## config.mk

```make
export PLATFORM = asap7
export DESIGN_NAME = mem_test_memory_responder
export DESIGN_NICKNAME = d
export VERILOG_FILES = /design/src/rtl/mem_test_pkg.sv /design/src/rtl/mem_test_ram.sv /design/src/rtl/mem_test_memory_responder.sv
export SDC_FILE = /design/constraint.sdc
export NUM_CORES = 2
export LEC_CHECK = 0
export ABC_AREA = 0
export BUFFER_PORTS_ARGS = -buffer_cell BUFx2_ASAP7_75t_R
export CORE_ASPECT_RATIO = 0.9
export CORE_MARGIN = 1.2
export CORE_UTILIZATION = 50
export CORNER = BC
export CTS_CLUSTER_SIZE = 10
export DETAILED_ROUTE_END_ITERATION = 10
export PLACE_DENSITY_LB_ADDON = 0.08
export SETUP_SLACK_MARGIN = 50.0
export SKIP_CTS_REPAIR_TIMING = 1
export SYNTH_ARGS = -nofsm -noshare
export SYNTH_HDL_FRONTEND = slang
export SYNTH_SLANG_ARGS = --single-unit
```

## constraint.sdc

```tcl
# times in ps, capacitances in fF
create_clock -name i_clk -period 390 [get_ports i_clk]
set_input_delay 78 -clock i_clk [delete_from_list [all_inputs] [get_ports i_clk]]
set_output_delay 78 -clock i_clk [all_outputs]
set_load 0.5 [all_outputs]
```

## src/rtl/mem_test_pkg.sv

```systemverilog
// Shared types for the memory test device responder: FSM state encoding and
// latency counter width.
package mem_test_pkg;

  localparam int LAT_CNT_W = 4;

  typedef enum logic [2:0] {
    s_idle,
    s_write_wait,
    s_write_ack,
    s_read_wait,
    s_read_valid
  } mem_resp_state_t;

endpackage

```

## src/rtl/mem_test_ram.sv

```systemverilog
// Word RAM behind the responder: synchronous write port, asynchronous read port.
module mem_test_ram #(
  parameter int DATUM_WIDTH = 8,
  parameter int ADDR_WIDTH  = 8
) (
  input  logic                   i_clk,
  input  logic                   we,
  input  logic [ADDR_WIDTH-1:0]  waddr,
  input  logic [DATUM_WIDTH-1:0] wdata,
  input  logic [ADDR_WIDTH-1:0]  raddr,
  output logic [DATUM_WIDTH-1:0] rdata
);

  localparam int DEPTH = 2 ** ADDR_WIDTH;

  logic [DATUM_WIDTH-1:0] mem [DEPTH];

  // NOTE: storage has no reset; contents must survive a responder reset, and a
  // reset loop over every word would also stop this mapping onto RAM primitives.
  always_ff @(posedge i_clk) begin
    if (we) mem[waddr] <= wdata;
  end

  assign rdata = mem[raddr];

endmodule

```

## src/rtl/mem_test_memory_responder.sv

```systemverilog
// Memory-side responder: serves word write/read requests with programmable
// latency from an internal RAM, with optional per-address read bit-fault injection.
module mem_test_memory_responder
  import mem_test_pkg::*;
#(
  parameter int DATUM_WIDTH   = 8,
  parameter int ADDR_WIDTH    = 8,
  parameter int WRITE_LATENCY = 1,
  parameter int READ_LATENCY  = 2
) (
  input  logic                   i_clk,
  input  logic                   i_rst,
  input  logic                   i_write_req,
  input  logic                   i_read_req,
  input  logic [ADDR_WIDTH-1:0]  i_addr,
  input  logic [DATUM_WIDTH-1:0] i_wdata,
  input  logic                   i_fault_ena,
  input  logic [ADDR_WIDTH-1:0]  i_fault_addr,
  input  logic [DATUM_WIDTH-1:0] i_fault_mask,
  output logic                   o_memory_write_ready,
  output logic                   o_memory_read_valid,
  output logic [DATUM_WIDTH-1:0] o_rdata,
  output logic                   o_busy
);

  mem_resp_state_t        state, state_next;
  logic [LAT_CNT_W-1:0]   lat_cnt, lat_cnt_next;
  logic [ADDR_WIDTH-1:0]  addr_q;
  logic [DATUM_WIDTH-1:0] wdata_q;
  logic [DATUM_WIDTH-1:0] ram_rdata, rdata_next;
  logic                   capture, commit, ram_we, rdata_load;
  logic                   ready_next, valid_next, fault_hit;

  // NOTE: every variable gets a default before the case so no path leaves one
  // unassigned, which would otherwise infer a latch.
  always_comb begin
    state_next   = state;
    lat_cnt_next = lat_cnt;
    capture      = 1'b0;
    commit       = 1'b0;
    rdata_load   = 1'b0;
    ready_next   = 1'b0;
    valid_next   = 1'b0;
    case (state)
      s_idle: begin
        if (i_write_req) begin
          capture      = 1'b1;
          lat_cnt_next = LAT_CNT_W'(WRITE_LATENCY - 1);
          state_next   = s_write_wait;
        end else if (i_read_req) begin
          capture      = 1'b1;
          lat_cnt_next = LAT_CNT_W'(READ_LATENCY - 1);
          state_next   = s_read_wait;
        end
      end
      s_write_wait: begin
        if (lat_cnt == '0) begin
          commit     = 1'b1;
          ready_next = 1'b1;
          state_next = s_write_ack;
        end else begin
          lat_cnt_next = lat_cnt - LAT_CNT_W'(1);
        end
      end
      s_write_ack: state_next = s_idle;
      s_read_wait: begin
        if (lat_cnt == '0) begin
          rdata_load = 1'b1;
          valid_next = 1'b1;
          state_next = s_read_valid;
        end else begin
          lat_cnt_next = lat_cnt - LAT_CNT_W'(1);
        end
      end
      s_read_valid: state_next = s_idle;
      default:      state_next = s_idle;
    endcase
  end

  // The write lands on the edge entering s_write_ack, so a reset on that edge drops it.
  assign ram_we     = commit && !i_rst;
  assign fault_hit  = i_fault_ena && (addr_q == i_fault_addr);
  assign rdata_next = ram_rdata ^ (fault_hit ? i_fault_mask : '0);
  assign o_busy     = (state != s_idle);

  // NOTE: sequential state uses non-blocking assignments so every register
  // samples the pre-edge values regardless of statement order.
  always_ff @(posedge i_clk) begin
    if (i_rst) begin
      state                <= s_idle;
      lat_cnt              <= '0;
      o_memory_write_ready <= 1'b0;
      o_memory_read_valid  <= 1'b0;
      o_rdata              <= '0;
    end else begin
      state                <= state_next;
      lat_cnt              <= lat_cnt_next;
      o_memory_write_ready <= ready_next;
      o_memory_read_valid  <= valid_next;
      if (rdata_load) o_rdata <= rdata_next;
    end
  end

  // Request capture registers are only meaningful after acceptance; no reset needed.
  always_ff @(posedge i_clk) begin
    if (capture) begin
      addr_q  <= i_addr;
      wdata_q <= i_wdata;
    end
  end

  mem_test_ram #(
    .DATUM_WIDTH(DATUM_WIDTH),
    .ADDR_WIDTH (ADDR_WIDTH)
  ) u_ram (
    .i_clk(i_clk),
    .we   (ram_we),
    .waddr(addr_q),
    .wdata(wdata_q),
    .raddr(addr_q),
    .rdata(ram_rdata)
  );

endmodule

```

# Yosys cells after proc, flatten, opt, wreduce, memory -nomap -nowiden
# Memory sizes are Yosys's and may differ from the RTL's. A register that Yosys moved wholly into a read port is not among the register bits.
# Index checks and enable logic that the tools add are counted.
[classes] addsub=1 eq_ne=7 mux=19 bitwise_logic=1 reduce_logical=10
[op_table] operator="2-to-1 mux 8 bit" n=2
[op_table] operator="2-to-1 mux 3 bit" n=4
[op_table] operator="2-to-1 mux 4 bit" n=3
[op_table] operator="case mux 3 bit (3 select lines)" n=1
[op_table] operator="== test 8 bit" n=1
[op_table] operator="2-to-1 mux 1 bit" n=8
[op_table] operator="case mux 4 bit (2 select lines)" n=1
[op_table] operator="bitwise XOR 8 bit" n=1
[op_table] operator="!= test 2 bit, second input constant" n=3
[op_table] operator="AND reduction 3 bit" n=2
[op_table] operator="logical NOT 4 bit" n=1
[op_table] operator="subtractor 4 x 1 -> 4 bit, second input constant" n=1
[op_table] operator="== test 3 x 1 -> 1 bit, second input constant" n=1
[op_table] operator="== test 3 x 2 -> 1 bit, second input constant" n=1
[op_table] operator="logical NOT 3 bit" n=1
[op_table] operator="!= test 3 bit, second input constant" n=1
[op_table] operator="nonzero test 3 bit" n=1
[op_table] operator="logical AND 1 bit" n=2
[op_table] operator="nonzero test 2 bit" n=1
[op_table] operator="OR reduction 2 bit" n=1
[op_table] operator="logical NOT 1 bit" n=1
[totals] regBits=33 ramBits=2048 inputBits=37 output_inout_bits=11 n_memories=1
[memory_table] memory="u_ram.mem" depth=256 width=8 rd=1 rd_clocked_by_memory_dff=1 write_ports=1 line="mem_test_ram.sv:16" source="logic [DATUM_WIDTH-1:0] mem [DEPTH];"

# Longest topological paths before layout
[logic_depth] depth_word=6 depth_mapped=13 depth_no_buf=9

# By module
# From an unflattened synthesis, not the netlist that was laid out.
[hier_totals] hier_cells=11216 hier_area_um2=1411.067
[modules_own_cells] mod="mem_test_ram" instances=1 cells_each=11035 area_per_inst_um2=1387.783 seq_area_each_um2=597.197
[modules_own_cells] mod="mem_test_memory_responder" instances=1 cells_each=181 area_per_inst_um2=23.284 seq_area_each_um2=9.623

# Worst setup path before layout
# OpenSTA, ideal clock, no wires.
[synth_path] path_type="register to register" start="register (tool-made name)" end="register o_rdata[5]" t_arrival_ps=269.6 setup_slack_ps=108.0 path_stages_with_launch=12 period_less_slack_ps=282.0 cell_sequence="DFFHQNx1 > BUFx6f > BUFx3 > BUFx3 > NAND2x1 > OA211x2 > OR4x1 > AO33x2 > OA211x2 > OA221x2 > XNOR2x1 > OAI22x1"
[synth_rtl] element="end signal, assigned" line="mem_test_memory_responder.sv:100" source="if (rdata_load) o_rdata <= rdata_next;"
[synth_rtl] element="end, declared" line="mem_test_memory_responder.sv:22" source="output logic [DATUM_WIDTH-1:0] o_rdata,"

==> flow_summary.ini <==
[logic_synthesis]
ys_seq_elements = 2089
netlist_top_cells_area = DFFHQNx1 (41%), AOI21x1 (17%), AND3x1 (12%), BUFx2 (5.3%), OA211x2 (4.8%)
yosysTopAreaCellShare_pct = 41.4
syn_nets = 11000
synth_ff_type = DFFHQNx1
yosysSeqAreaShare_pct = 41.4
async_flop_share_pct = 0
avgSynthCellArea_um2 = 0.134
ys_warn_count = 1
syn_area_mm2 = 0.00147
syn_inst = 11000
yosys.area.top_type = DFFHQNx1
synthDistinctLibCells = 41

[timing]
setup-violations-final = 1
period_needed_ps = 390
fin_crit_sh_pct = 100
fmax_mhz = 2560
hold_viol = 0
rsz0062_at_grt = yes
worst_slew_pin_slew_ps = 206
drv_slew = 0
slew_headroom_pct = 35.6
finalWorstSetupSlack_ps = -0.361
finClkSkew_ps = 15.6

[worst_hold_path]
whs_path_depth = 3
min_from = i_addr[0]
hp-class = in2reg

[place]
hpwl_mm = 28.6
port_buffers = 47
gp_congestion = 0.611
dpl.cell_count = 11100

[worst_setup_path]
critical_path.endpoint_type = flip-flop
r2r-end = o_rdata[0]
cp.required_ps = 485
critPathArrivalTime_ps = 485
crit_type = reg2reg
ff2ff_setup_slack_ps = -0.4
crit_path_start_kind = flip-flop
crit_fanout = 25
reg2regPathDepth = 12

[power_and_ir_drop]
p_total_mw = 29.5
irDropWorstVdd_mv = 7.80
power.leakage_nw = 1150
power.density_mw_per_mm2 = 18600

[floorplan]
die_x_um = 59.6
pin_count = 48
die_area_mm2 = 0.00321
die_h_um = 53.8
fp-row-count = 189
core_mm2 = 0.00291
initial_core_util_pct = 50.5

[clock_network]
cts.sinks = 2089
cts_made_buffers = 230
clockBufferDepth = 4
insertion_delay_ps = 109
clk_pin_slew_ps = 10
cts_tree = built
clock-root-buffer = BUFx16f
htreeDepth = 4

[route]
drt-total-wl_mm = 44.0
vias_per_cell = 9.52
wl_m2_mm = 16.7
avgRoutedWirePerCell_um = 3.84
dr_wl_m4_mm = 5.63
drt_iter0_drc = 2814
postRouteAntennaNets = 0
drcViolationCount = 0
vias = 109000
m3_length_mm = 20.5
first_pass_iters = 5

[layout]
final_cells = 11400
synthToLayoutAreaGrowth_pct = 8.13
num_antenna_cells = 0
drive_gt1_share_pct = 22.6
post-route-util_pct = 54.6
nets = 10900
layout_commonest_cell = AOI21x1
fillers = 14400
mostFrequentLayoutCells = AOI21x1 (2082), DFFHQNx1 (2076), AND3x1 (2071), NAND2x1 (785), OA211x2 (602)

[job]
drv_cap = 0

[status]
status = finished, violations left
violations = setup timing

[global_route]
grt_pass1_vias = 93000
grt_pass1_wl_mm = 61.8
grt_max_degree = 76
grt_overflow = 0
track_usage_pct = 15.7
## metrics by stage
stage	hold slack, ps	setup slack [ps]	setup TNS (ps)	area [um2]
CTS	-36.9	-2.86	-2.86	1580
floorplan	34.0	108	0	1470
global placement	35.0	4.86	0	1470
global route	0.712	-4.63	-4.63	1590
finish	3.54	-0.361	-0.361	1590
detailed placement	35.4	10.5	0	1470
## cell type report
class                   instances  area, um2  share of cell area [%]
multi-input cells            7354        761                    47.9
flip-flops and latches       2089        610                    38.3
well taps                     569       16.6                    1.04
repair buffers                728       79.1                    4.97
clock buffers                 284        104                    6.52
repair inverters                1     0.0875                 0.00550
clock inverters                 3      0.904                  0.0569
inverters                     414       18.4                    1.16
## layer usage
layer / track usage (%) / vias to the layer above / part of all wire, %
M7: 0 / - / 0
M6: 0.189 / 0 / 0.17
M2: 38.5 / 61800 / 38
M3: 30.5 / 8032 / 47
M4: 4.98 / 718 / 13
M5: 2.53 / 27 / 2.3
M1: - / 38400 / -
## power by group
| group | leakage [nW] | switching (mW) | internal, mW |
|---|---|---|---|
| Combinational | 777 | 5.17 | 3.30 |
| Sequential | 261 | 0.606 | 9.00 |
| Clock | 107 | 3.46 | 7.97 |
## worst max-delay path, cell delays in order, from the launching register on
cell and delay [ps]:
DFFHQNx3 59, BUFx12f 21, BUFx3 17, BUFx6f 15, BUFx4f 36, OA211x2 33, OA33x2 30, AO21x1 18
AO32x1 22, OA211x2 34, OA222x2 28, XNOR2x1 17, OAI22x1 12
## sequential cells by signal, summed over array words and instances, names as in the netlist, named ones only
name	flops
wdata_q	8
o_rdata	8
state	3
o_memory_read_valid	1
o_memory_write_ready	1
lat_cnt	4
u_ram.mem	2048
addr_q	8
## logic make-up after synthesis
family / Yosys count / share of synthesized area (%)
AOI/OAI and AO/OA: 3615 / 29.1
and+or+nand+nor: 3723 / 22.3
buffers and inverters: 1553 / 7.00
DFF: 2089 / 41.4
xor gates and xnor gates: 16 / 0.182
## worst max path at each step
stage,start,end,slack (ps),depth (start not counted)
2_1_floorplan,flip-flop,o_rdata[5],108,11
4_1_cts,flip-flop,o_rdata[2],-3,10
3_3_place_gp,flip-flop,o_rdata[0],5,11
3_5_place_dp,flip-flop,o_rdata[2],10,10
5_1_grt,flip-flop,o_rdata[0],-5,12
6_report,flip-flop,o_rdata[0],-0.4,12
## synthesized netlist by cell type (63+ instances only)
master,number
AND2x2,361
AND3x1,2086
AO21x1,400
AOI211x1,176
AOI21x1,2082
BUFx2,1064
BUFx3,63
DFFHQNx1,2089
INVx1,411
NAND2x1,788
OA211x2,602
OAI21x1,119
OR2x2,294
OR3x1,70
OR4x1,84
(Power assumes the default switching activity.)
